File: src/rtl/lvds_clk_pattern_gen.sv
// rtl/lvds_clk_pattern_gen.sv - 7:1 LVDS clock-lane pattern generator with warm-up and per-lane phase trim
module lvds_clk_pattern_gen #(
    parameter int                 NUM_CH        = 2,
    parameter int                 SER_W         = 7,
    parameter logic [SER_W-1:0]   DEFAULT_PAT   = 7'b1100011,
    parameter int                 WARMUP_CYCLES = 16,
    parameter int                 HOLDOFF       = 4,
    parameter int                 CH_W          = (NUM_CH > 1) ? $clog2(NUM_CH) : 1
) (
    input  logic                      I_clk,
    input  logic                      I_rst_n,
    input  logic                      I_en,
    input  logic                      I_pat_wr,
    input  logic [SER_W-1:0]          I_pat_data,
    input  logic                      I_rot_req,
    input  logic                      I_rot_dir,
    input  logic [CH_W-1:0]           I_rot_ch,
    output logic [NUM_CH*SER_W-1:0]   O_data,
    output logic                      O_valid,
    output logic                      O_busy,
    output logic                      O_pat_err,
    output logic [1:0]                O_state
);

    localparam int OFF_W = (SER_W > 1) ? $clog2(SER_W) : 1;
    localparam int WC_W  = $clog2(WARMUP_CYCLES + 1);
    localparam int HO_W  = $clog2(HOLDOFF + 1);
    localparam logic [OFF_W-1:0] OFF_MAX = OFF_W'(SER_W - 1);
    localparam logic [WC_W-1:0]  WC_LAST = WC_W'(WARMUP_CYCLES - 1);
    localparam logic [HO_W-1:0]  HO_LOAD = HO_W'(HOLDOFF - 1);

    typedef enum logic [1:0] {
        ST_IDLE   = 2'd0,
        ST_WARMUP = 2'd1,
        ST_RUN    = 2'd2
    } state_t;

    state_t                    state_q, state_d;
    logic [WC_W-1:0]           wcnt_q, wcnt_d;
    logic [SER_W-1:0]          pat_q, pat_d;
    logic [OFF_W-1:0]          off_q [NUM_CH];
    logic [OFF_W-1:0]          off_d [NUM_CH];
    logic                      busy_q, busy_d;
    logic [HO_W-1:0]           hcnt_q, hcnt_d;
    logic                      err_q, err_d;
    logic                      valid_q, valid_d;
    logic [NUM_CH*SER_W-1:0]   data_q, data_d;
    logic [31:0]               ch_ext;
    logic                      ch_valid;
    logic                      rot_ok;

    // Offset n means the pattern is rotated left by n bit positions.
    function automatic logic [SER_W-1:0] rotl(input logic [SER_W-1:0] d, input logic [OFF_W-1:0] n);
        logic [2*SER_W-1:0] t;
        t = {d, d} << n;
        return t[2*SER_W-1:SER_W];
    endfunction

    assign ch_ext   = 32'(I_rot_ch);
    assign ch_valid = ch_ext < 32'(NUM_CH);
    assign rot_ok   = I_rot_req && !busy_q && ch_valid;

    always_ff @(posedge I_clk or negedge I_rst_n) begin
        if (!I_rst_n) begin
            state_q <= ST_IDLE;
        end else begin
            state_q <= state_d;
        end
    end

    always_comb begin
        state_d = state_q;
        wcnt_d  = '0;
        case (state_q)
            ST_IDLE: begin
                if (I_en) state_d = ST_WARMUP;
            end
            ST_WARMUP: begin
                if (!I_en) begin
                    state_d = ST_IDLE;
                end else if (wcnt_q == WC_LAST) begin
                    state_d = ST_RUN;
                end else begin
                    wcnt_d = wcnt_q + 1'b1;
                end
            end
            ST_RUN: begin
                if (!I_en) state_d = ST_IDLE;
            end
            default: state_d = ST_IDLE;
        endcase

        pat_d = (I_pat_wr && state_q == ST_IDLE) ? I_pat_data : pat_q;
        err_d = (I_pat_wr && state_q != ST_IDLE) || (I_rot_req && !ch_valid);

        for (int k = 0; k < NUM_CH; k++) begin
            off_d[k] = off_q[k];
            if (rot_ok && ch_ext == 32'(k)) begin
                if (I_rot_dir) off_d[k] = (off_q[k] == '0) ? OFF_MAX : off_q[k] - 1'b1;
                else           off_d[k] = (off_q[k] == OFF_MAX) ? '0 : off_q[k] + 1'b1;
            end
        end

        busy_d = busy_q;
        hcnt_d = hcnt_q;
        if (rot_ok) begin
            busy_d = 1'b1;
            hcnt_d = HO_LOAD;
        end else if (busy_q) begin
            if (hcnt_q == '0) busy_d = 1'b0;
            else              hcnt_d = hcnt_q - 1'b1;
        end

        // Data is built from next-state values so the first RUN word lines up with O_valid.
        valid_d = (state_d == ST_RUN);
        data_d  = '0;
        for (int k = 0; k < NUM_CH; k++) begin
            if (valid_d) data_d[k*SER_W +: SER_W] = rotl(pat_d, off_d[k]);
        end
    end

    always_ff @(posedge I_clk or negedge I_rst_n) begin
        if (!I_rst_n) begin
            wcnt_q  <= '0;
            pat_q   <= DEFAULT_PAT;
            busy_q  <= 1'b0;
            hcnt_q  <= '0;
            err_q   <= 1'b0;
            valid_q <= 1'b0;
            data_q  <= '0;
            for (int k = 0; k < NUM_CH; k++) off_q[k] <= '0;
        end else begin
            wcnt_q  <= wcnt_d;
            pat_q   <= pat_d;
            busy_q  <= busy_d;
            hcnt_q  <= hcnt_d;
            err_q   <= err_d;
            valid_q <= valid_d;
            data_q  <= data_d;
            for (int k = 0; k < NUM_CH; k++) off_q[k] <= off_d[k];
        end
    end

    assign O_data    = data_q;
    assign O_valid   = valid_q;
    assign O_busy    = busy_q;
    assign O_pat_err = err_q;
    assign O_state   = state_q;

endmodule
File: config.mk
export PLATFORM = ihp-sg13g2
export DESIGN_NAME = lvds_clk_pattern_gen
export DESIGN_NICKNAME = d
export VERILOG_FILES = /design/src/rtl/lvds_clk_pattern_gen.sv
export SDC_FILE = /design/constraint.sdc
export NUM_CORES = 1
export LEC_CHECK = 0
export ABC_AREA = 1
export BUFFER_PORTS_ARGS = -buffer_cell sg13g2_buf_1
export CAP_MARGIN = 20
export CORE_UTILIZATION = 50
export DETAILED_ROUTE_END_ITERATION = 8
export GPL_ROUTABILITY_DRIVEN = 0
export PLACE_DENSITY = 0.72
export SLEW_MARGIN = 20
export SYNTH_ARGS = -nofsm -noshare
export SYNTH_HDL_FRONTEND = slang
export SYNTH_SLANG_ARGS = --single-unit
File: constraint.sdc
create_clock -name I_clk -period 1.3 [get_ports I_clk]
set_clock_uncertainty 0.05 [all_clocks]
set_input_delay 0.065 -clock I_clk [delete_from_list [all_inputs] [get_ports I_clk]]
set_output_delay 0.065 -clock I_clk [all_outputs]
set_load 0.005 [all_outputs]
Word level (Yosys, flattened, before mapping)
Cells that the tools add are included.
{"block": "totals", "regBits": 40, "output_inout_bits": 19, "word_cells": 69, "latch_bits": 0, "input_bits": 14, "romBits": 0, "mem_bits_rw": 0, "n_memories": 0}
{"block": "op_classes", "n_div": 0, "n_eq_ne": 7, "reduce_logical": 18, "magnitude_cmp": 1, "mul": 0, "bitwise": 0, "mux": 25, "shifts": 2, "add_sub_neg": 6}
{"operator": "3-bit two-way mux", "count": 11}
{"operator": "32-bit logical NOT", "count": 1}
{"operator": "14-bit by 3-bit << shifter with 14-bit output", "count": 2}
{"operator": "7-bit two-way mux", "count": 3}
{"operator": "5-bit two-way mux", "count": 3}
{"operator": "3-bit logical NOT", "count": 3}
{"operator": "3-bit by 1-bit subtractor with 3-bit output, second input constant", "count": 3}
{"operator": "2-bit two-way mux", "count": 4}
{"operator": "1-bit logical AND", "count": 7}
{"operator": "3-bit by 1-bit adder with 3-bit output, second input constant", "count": 2}
{"operator": "3-bit == test, second input constant", "count": 2}
{"operator": "2-bit one-hot mux with 3 select lines", "count": 1}
{"operator": "5-bit by 1-bit adder with 5-bit output, second input constant", "count": 1}
{"operator": "5-bit by 4-bit == test with 1-bit output, second input constant", "count": 1}
{"operator": "2-bit == test, second input constant", "count": 2}
{"operator": "2-bit nonzero test", "count": 2}
{"operator": "1-bit two-way mux", "count": 3}
{"operator": "2-bit by 1-bit == test with 1-bit output, second input constant", "count": 1}
{"operator": "1-bit logical NOT", "count": 2}
{"operator": "2-bit logical NOT", "count": 1}
{"operator": "1-bit by 2-bit less-than comparator with 1-bit output, second input constant", "count": 1}
{"operator": "2-bit != test, second input constant", "count": 1}
{"operator": "2-bit AND reduction", "count": 1}
{"operator": "1-bit logical OR", "count": 1}

Logic depth before layout (Yosys ltp)
Gate-level depths: netlist of the first run.
{"block": "depth", "depth_word": 7, "depth_mapped": 12, "depth_no_buf": 12}

Worst setup path before layout of the first run
OpenSTA, ideal clock, no wires.
{"block": "synth_path", "path_kind": "register to register", "startpoint": "reg state_q[1] (netlist: O_state[1])", "endpoint": "reg data_q[0] (netlist: O_data[0])", "required_ns": 1.132, "synth_period_minus_slack_ns": 1.133, "n_path_buf": 1, "setup_ns": 0.118, "path_stages_with_launch": 9, "path_slack_ns": 0.167, "t_arrival_ns": 0.965, "cell_sequence": "dfrbpq_1 > nor2_2 > nand2_2 > buf_4 > o21ai_1 > nand3_1 > nand3_1 > nand3_1 > nor2b_1"}
{"block": "synth_via", "elab_chain_cells": 5, "elab_cells_between_ends": 13, "classes_between": "eq/ne (3); shift (1); mux (7); reduce/logical (2)"}
{"item": "from (decl)", "line": "38", "source": "state_t state_q, state_d;"}
{"item": "from (signal assigned)", "line": "67", "source": "state_q <= state_d;"}
{"item": "2-bit logical NOT / 2-bit two-way mux (equally long branches)", "line": "74, 93, 81"}
{"item": "1-bit logical AND / 2-bit two-way mux (equally long branches)", "line": "93, 79"}
{"item": "7-bit two-way mux / 2-bit one-hot mux with 3 select lines (equally long branches)", "line": "93, 74"}
{"item": "14-bit by 3-bit << shifter with 14-bit output / 2-bit == test (equally long branches)", "line": "55, 115"}
{"item": "7-bit two-way mux *", "line": "118", "source": "if (valid_d) data_d[k*SER_W +: SER_W] = rotl(pat_d, off_d[k]);"}
{"item": "via data_d[0]", "line": "47", "source": "logic [NUM_CH*SER_W-1:0] data_q, data_d;"}
{"item": "to (signal assigned)", "line": "139", "source": "data_q <= data_d;"}
{"item": "to (decl)", "line": "47"}
The timed path passes the listed nets; every way through them passes the cells marked *.
A chain may end at the register's enable or synchronous reset.

==> results of run 1 <==
==> flip-flops by register name (all words and copies together), names as in the netlist <==
name / flops
O_state: 2
pat_q: 7
O_data: 14
off_q: 6
wcnt_q: 5
hcnt_q: 3
O_busy: 1
O_pat_err: 1
==> timing repair <==
item / CTS / global route
resized for setup: 0 / 43
setup buffers: 0 / 24
hold buffers: 2 / 0
setup endpoints to repair: 0 / 14
endpoints found under the hold margin: 2 / 0
==> worst paths after layout <==
path,slack [ps],from,cells after the start,end
setup reg to reg,10,off_q[0],12,O_data[8]
hold / removal,50,I_rot_req,3,hcnt_q[0]
setup / recovery,10,off_q[0],12,O_data[8]
max in group asynchronous,700,I_rst_n,3,O_state[0]
min in group asynchronous,120,I_rst_n,1,O_data[13]
hold reg to reg,230,wcnt_q[0],1,wcnt_q[0]
==> worst min-delay path: stages <==
cell,delay [ps]
buf_1,70
o21ai_1,100
o21ai_1,40
==> power breakdown <==
part / switching, mW / internal [mW]
clock network: 0.264 / 0.256
registers: 0.104 / 1.85
logic: 0.926 / 0.755
total: 1.29 / 2.87
==> cell type report <==
cell class              instances  area share
clock buffers                   9      0.0270
flip-flops and latches         39       0.398
inverters                      27      0.0359
repair buffers                 86       0.155
multi-input cells             202       0.384
clock inverters                 1     0.00112
==> through the flow <==
stage / hold WS, ps / setup slack, ps / std cells / total power, mW / util
3_5_place_dp: 206 / 35.8 / 329 / 3.39 / 0.572
6_report: 45.5 / 11.5 / 364 / 4.16 / 0.635
4_1_cts: 34.1 / 19.5 / 341 / 3.91 / 0.594
3_3_place_gp: 198 / 17.4 / 329 / 3.36 / 0.572
2_1_floorplan: 105 / 167 / 273 / 3.02 / -
5_1_grt: 35.2 / -106 / 364 / 4.41 / 0.635
==> cells in the final DEF (no fill, tap or decap) <==
cell type,instances
dlygate4sd3_1,2
nor3_1,3
buf_4,11
nand2_1,33
buf_1,63
dfrbpq_2,9
nor2_1,6
nand3_1,80
a21oi_2,4
buf_8,4
nor3_2,1
nor2b_1,17
inv_1,19
a21o_1,1
buf_2,15
xnor2_1,2
a21oi_1,2
nor2_2,7
nand2b_1,6
inv_4,3
inv_2,6
nand2_2,23
o21ai_1,17
dfrbpq_1,30
==> logic make-up after synthesis <==
family | after synthesis | synth area share
AO/OA/AOI/OAI | 24 | 0.0606
XOR/XNOR | 2 | 0.00740
buffers and inverters | 32 | 0.0546
flip-flops | 39 | 0.487
AND/OR/NAND/NOR | 176 | 0.390
==> metal layers <==
metal / share of wire / vias to the layer above
Metal1: - / 1121
Metal2: 0.59 / 950
Metal3: 0.39 / 35
Metal4: 0.022 / 0
Metal5: 0 / -
==> results.toml, run 1 <==
[place]
port_buffers = 32
hpwl_um = 5440
place_area_mm2 = 0.00437

[global_routing]
grt_antenna_before_repair = 0
gr-max-usage-layer = "Metal2"
first_global_vias = 1954
grt_pass1_wl_um = 11300
grt_use_metal4 = 0
metal3_usage = 0.0916
metal2_usage = 0.177
grt_usage = 0.0644
grt_max_degree = 9
grt-ovfl-total = 0

[clocking]
htreeDepth = 3
clock_latency_ps = 220
cts_max_path_buffers = 2
cts_tree = "done"
clkTransAtPathRegs_ps = 40
numCtsBuffers = 9
cts.sinks = 39
cts_root_buf = "buf_4"

[logic_synthesis]
synth.most_common_cell = "nand3_1"
syn-cell-area_mm2 = 0.00392
ys_seq_area_frac = 0.487
yosysUniqueCellTypes = 21
yosys_register_bits = 39
syn_inst = 273
yosysWarnings = 1
synthTopCellsByArea = "dfrbpq_1, nand3_1, nand2_1"
synthFlopType = "dfrbpq_1"
synth_top_area_frac = 0.487
synth_commonest_cells = "nand3_1, nand2_1, dfrbpq_1"
yosysTopAreaCell = "dfrbpq_1"
avgSynthCellArea_um2 = 14.4
synth_nets = 287

[routing]
dr_wl_metal3_um = 2910
wl_metal2_um = 4360
antenna_left = 0
drc = 0
via_per_inst = 5.79
first_pass_iters = 4
wl_metal4_um = 165
routed_wl_um = 7440
route.vias.total = 2106
dr.first_iter.drc_count = 104
routedWlPerCell_um = 20.4

[timing]
setup_viol = 0
rsz0062_at_grt = "yes"
finalCritPeriodShare = 0.991
worstMarginPinSlew_ps = 236
period_minus_slack_ps = 1290
finalHoldViolCount = 0
maxClockFrequency_mhz = 776
setup-tns-final_ps = 0
maxSlewViolCount = 0
slew_headroom = 0.906
drv_fanout = 0

[critical_path]
start_kind = "flip-flop"
critPathTopFamily = "simple AND/OR/NAND/NOR gates"
crit_type = "flip-flop to flip-flop"
critPathSlowestCell = "dfrbpq_2"
cp.arrival_ps = 1340
critical_path.max_fanout = 7
crit_top_cell = "nand2_2"
cp_num_buf_inv = 2
slowest_delay_ps = 210
end_kind = "flip-flop"
critical_path.cell_chain = "inv_2, nand3_1, nand2_2, nand2_2, nand2_2, nand2_2, buf_2, nand2_2, nand3_1, nand3_1, nand2_1, nor2b_1"
cp.required_ps = 1350

[floorplan]
dieArea_mm2 = 0.0153
ios = 33
num_rows = 23
core_mm2 = 0.00764
die_h_um = 124
start_util = 0.513
die_w_um = 124
num_tap_cells = 0

[layout]
fillerInstances = 404
drive_above_1_share = 0.228
fin_nets = 379
fin_area_mm2 = 0.00485
multi_input_area_mm2 = 0.00186
regArea_mm2 = 0.00193
area_growth_pct = 23.6
antennaDiodeCount = 0

[pwr]
p_per_area_mw_per_mm2 = 858
ir_drop_uv = 15400
leakage_nw = 200

[status]
outcome = "finished, final reports clean"

[hold_path]
min_path_type = "input port to flip-flop"

[run]
cap_violations = 0
Power figures use the tool's default switching activity.
==> run 2: changes to the inputs <==
- PLACE_DENSITY: 0.72 -> 0.81
- TNS_END_PERCENT: unset -> 10
==> run 2 against run 1 <==
  * The run now ends with negative setup slack unresolved
  * Power is 4.6% lower
  * Flip-flop and latch count stayed put
  * Register-to-register slack hardly changed
  * Sequential share of layout area is 1.6 points higher
  * Design area is 4.2% lower
  * Via count is 3.5% lower
  * Count of clock-buffer cells in the layout stayed put
  * Combinational power is 11% lower
  * Critical endpoint is now O_data[6]
  * Largest power group unchanged
==> results.toml, run 2 (synthesized netlist as in run 1, its figures left out) <==
[layout]
fillerInstances = 409
mostFrequentLayoutCell = "nand3_1"
antennaDiodeCount = 0
largest_register_ffs = 14
final_core_util = 0.608
final_cell_mix = "nand3_1, buf_1, nand2_1"
drive_above_1_share = 0.159
fin_nets = 367
finalNonFillerCells = 352
area_growth_pct = 18.4

[status]
outcome = "finished with violations"
failed_checks = "negative setup slack"

[global_routing]
grt_usage = 0.0658
grt-ovfl-total = 0
grt_pass1_wl_um = 11500
grt_max_degree = 9
grt_antenna_before_repair = 0
first_global_vias = 1981

[clocking]
cts_root_buf = "buf_4"
cts.sinks = 39
clock_latency_ps = 220
clkTransAtPathRegs_ps = 40
cts_tree = "done"
numCtsBuffers = 9
cts_max_path_buffers = 2
htreeDepth = 3

[timing]
maxSlewViolCount = 0
setup_viol = 1
drv_fanout = 0
maxClockFrequency_mhz = 768
rsz0062_at_grt = "yes"
layout_setup_ws_ps = -1.65
finalCritPeriodShare = 1.00
worstMarginPinSlew_ps = 320
finalHoldViolCount = 0
period_minus_slack_ps = 1300
slew_headroom = 0.872
holdWs_ps = 45.0

[routing]
routed_wl_um = 7020
dr.first_iter.drc_count = 75
route.vias.total = 2032
drc = 0
first_pass_iters = 4
routedWlPerCell_um = 20.0
via_per_inst = 5.77
antenna_left = 0

[critical_path]
path_depth = 11
critPathTopFamily = "buffers and inverters"
critPathSlowestCell = "dlygate4sd3_1"
start_kind = "input port"
startpoint = "I_pat_wr"
timing.rr.start = "O_state[1]"
slowest_delay_ps = 340
end_kind = "flip-flop"
r2r.worst_path.cells = 10
critical_path.max_fanout = 8
cp.required_ps = 1360
crit_type = "input port to flip-flop"
critical_path.cell_chain = "dlygate4sd3_1, buf_1, nand2_2, buf_8, o21ai_1, buf_2, buf_1, nand2_1, nand3_1, nand3_1, nor2b_1"
cp_num_buf_inv = 5
cp.arrival_ps = 1360

[floorplan]
num_rows = 23
die_h_um = 124
dieArea_mm2 = 0.0153
num_tap_cells = 0
die_w_um = 124
start_util = 0.513
ios = 33
core_mm2 = 0.00764

[place]
hpwl_um = 5460
port_buffers = 32
placed_cells = 326

[hold_path]
min_path_type = "input port to flip-flop"
whs_path_depth = 3
min_from = "I_rot_req"

[pwr]
leakage_nw = 211
finalPower_mw = 3.97
ir_drop_uv = 22200
p_per_area_mw_per_mm2 = 855

[run]
cap_violations = 0
## run 2: changes by cell type in the layout (fill, tap and decap cells not counted), moves of 2 or more
| cell | delta |
|---|---|
| buf_1 | -4 |
| dfrbpq_2 | -3 |
| buf_2 | -4 |
| dfrbpq_1 | +3 |
| inv_1 | +3 |
| buf_4 | -2 |
| buf_8 | -2 |
| nand2_1 | +12 |
| nand2_2 | -12 |
| inv_2 | -2 |
## run 2: worst paths after layout
kind	end	slack, ps
setup reg to reg	O_data[6]	-2
hold reg to reg	wcnt_q[0]	230
min in group asynchronous	off_q[3]	130
hold / removal	hcnt_q[0]	40
setup / recovery	O_data[6]	-2
max in group asynchronous	O_data[13]	740
## run 2: per-stage QoR
step	setup WS [ps]	setup TNS (ps)	instance area, um2
floorplan	167	0	3920
global placement	6.36	0	4340
detailed placement	-4.10	-4.10	4340
CTS	12.5	0	4530
global route	-108	-1040	4640
finish	-1.65	-1.65	4640
## run 2: metal layers
layer | track usage | share of wire | up-vias | wire [um]
Metal5 | 0 | 0 | - | 0
Metal2 | 0.186 | 0.59 | 888 | 4120
Metal3 | 0.0900 | 0.38 | 39 | 2670
Metal4 | 0 | 0.033 | 0 | 229
Metal1 | - | - | 1105 | -
## run 2: layout make-up
class	count	area [um2]	share of cell area
flip-flops and latches	39	1920	0.414
clock inverters	1	5.44	0.00117
clock buffers	9	131	0.0281
inverters	27	165	0.0356
multi-input cells	202	1810	0.390
repair buffers	74	608	0.131
## run 2: power breakdown
| part | switching, mW | internal [mW] |
|---|---|---|
| Combinational | 0.849 | 0.656 |
| Sequential | 0.103 | 1.85 |
| Clock | 0.254 | 0.256 |
## run 2: worst min-delay path, cell delays in order
cell,delay (ps)
buf_1,80
o21ai_1,80
o21ai_1,40
## run 2: timing repair
action,CTS,global route
endpoints found under the setup margin,2,14
gates resized for setup,0,13
pin swaps,1,18
hold endpoints to repair,2,0
hold buffers,2,0
setup buffers,3,11
==> run 3: changes to the inputs <==
--- a/config.mk
+++ b/config.mk
@@ -9,3 +9,3 @@
 export BUFFER_PORTS_ARGS = -buffer_cell sg13g2_buf_1
-export CAP_MARGIN = 20
+export CORE_ASPECT_RATIO = 0.6
 export CORE_UTILIZATION = 50
==> constraint.sdc (replaced) <==
create_clock -name I_clk -period 1.3 [get_ports I_clk]
set_clock_uncertainty 0.05 [all_clocks]
set_input_delay 0.195 -clock I_clk [delete_from_list [all_inputs] [get_ports I_clk]]
set_output_delay 0.195 -clock I_clk [all_outputs]
set_load 0.005 [all_outputs]
==> run 3 against run 2 <==
  * The run still ends with negative setup slack unresolved
  * Non-clock buffer count is 2 lower
  * Via count up 2.4%
  * Utilization rose by 2.8 points
  * Design area about the same
  * First-iteration DRC count rose to 2.9 times the previous value
  * Die area rose by 1.3%
  * Clock power barely moved
  * Power up 1.9%
  * Flip-flop and latch count is the same
  * Maximum frequency fell by 2.3%
  * Combinational power up 5%
  * Critical path type is now flip-flop to flip-flop
  * Critical endpoint is now O_data[10]
==> results.toml, run 3 (synthesized netlist as in run 1, its figures left out) <==
[critical_path]
cp.required_ps = 1360
slowest_delay_ps = 200
cp.arrival_ps = 1390
critPathSlowestCell = "dfrbpq_2"
end_kind = "flip-flop"
crit_type = "flip-flop to flip-flop"
r2r-end = "O_data[10]"
crit_top_cell = "nand2_2"
critical_path.max_fanout = 8
r2r.worst_path.cells = 12
reg2reg_slack_ps = -30
start_kind = "flip-flop"
critical_path.cell_chain = "inv_4, nand2_2, nor2_2, inv_4, nor2_2, nand2_2, nand2_2, buf_1, nand2_2, nand3_1, nand3_1, nor2b_1"
timing.rr.start = "O_busy"

[routing]
wl_metal2_um = 4150
wl_metal4_um = 262
antenna_left = 0
routedWlPerCell_um = 22.4
dr_wl_metal3_um = 3430
dr.first_iter.drc_count = 220
routed_wl_um = 7850
via_per_inst = 5.94
drc = 0
first_pass_iters = 4
route.vias.total = 2080

[hold_path]
whs_path_depth = 2
min_from = "I_pat_wr"
hold-path-endpoint = "O_pat_err"
min_path_type = "input port to flip-flop"

[timing]
maxSlewViolCount = 0
setup_viol = 7
drv_fanout = 0
rsz0062_at_grt = "yes"
period_minus_slack_ps = 1330
setup-tns-final_ps = -86.7
maxClockFrequency_mhz = 751
finalCritPeriodShare = 1.02
layout_setup_ws_ps = -32.1
worstMarginPinSlew_ps = 208
finalHoldViolCount = 0
slew_headroom = 0.917

[global_routing]
grt_max_degree = 9
first_global_vias = 2121
grt_usage = 0.0734
grt-ovfl-total = 0
grt_pass1_wl_um = 12800
grt_antenna_before_repair = 0

[pwr]
leakage_nw = 192
ir_drop_uv = 10200
p_per_area_mw_per_mm2 = 870

[layout]
fillerInstances = 377
mostFrequentLayoutCell = "nand3_1"
final_cell_mix = "nand3_1, buf_1, nand2_1"
drive_above_1_share = 0.169
fin_nets = 365
antennaDiodeCount = 0
fin_area_mm2 = 0.00464
largest_register_ffs = 14
area_growth_pct = 18.5

[clocking]
numCtsBuffers = 9
clock_latency_ps = 230
clkTransAtPathRegs_ps = 40
hold_buffers = 0
cts_root_buf = "buf_4"
cts.sinks = 39
htreeDepth = 3
cts_tree = "done"
cts_max_path_buffers = 2

[place]
place_ws_ps = -63.6
place_area_mm2 = 0.00437
port_buffers = 32
hpwl_um = 5850

[floorplan]
num_rows = 17
die_h_um = 104
start_util = 0.536
core_mm2 = 0.00731
die_w_um = 149
dieArea_mm2 = 0.0155
num_tap_cells = 0
ios = 33

[status]
failed_checks = "negative setup slack"
outcome = "finished with violations"

[run]
cap_violations = 0
==> run 3: through the flow <==
| step | std cells | hold slack (ps) | total power [mW] | utilization |
|---|---|---|---|---|
| 3_5_place_dp | 329 | 220 | 3.42 | 0.598 |
| 2_1_floorplan | 273 | 195 | 3.02 | - |
| 3_3_place_gp | 329 | 207 | 3.37 | 0.598 |
| 4_1_cts | 344 | 73.9 | 3.96 | 0.623 |
| 6_report | 350 | 87.5 | 4.04 | 0.635 |
| 5_1_grt | 350 | 64.7 | 4.31 | 0.635 |
==> run 3: how the worst max path moves through the flow <==
stage | from | end | slack, ps
final | O_busy | O_data[10] | -30
after floorplan | O_state[1] | O_data[0] | 170
after global placement | I_rot_req | O_data[12] | -5
after detailed placement | I_rot_req | O_data[10] | -60
after global routing | O_busy | O_data[10] | -160
after CTS | O_busy | O_data[10] | 2
==> run 3: where the power goes <==
group	total (mW)	internal, mW	switching [mW]
clock network	0.513	0.255	0.257
logic	1.57	0.663	0.903
registers	1.96	1.85	0.115
==> run 3: critical path, delay by kind of cell (launching register included) <==
kind | cells | cell delay, ps
and+or+nand+nor | 9 | 770
buffers and inverters | 3 | 210
DFF | 1 | 200
==> run 3: area by class of cell <==
type	count	area [um2]	area share
clock buffer	9	131	0.0281
clock inverter	1	5.44	0.00117
inverter	27	171	0.0367
multi-input combinational	202	1810	0.391
sequential	39	1920	0.414
timing repair buffer	72	602	0.130
==> run 3: layer usage <==
metal	vias to the layer above	GRT usage	part of all wire
Metal2	928	0.182	0.53
Metal5	-	0	0
Metal3	61	0.117	0.44
Metal1	1091	-	-
Metal4	0	0.00208	0.033
==> run 3: timing repair <==
action	in CTS	in global routing
setup endpoints to repair	4	14
cloned	0	0
setup buffers	5	6
resized for setup	1	13
pin swaps	3	13
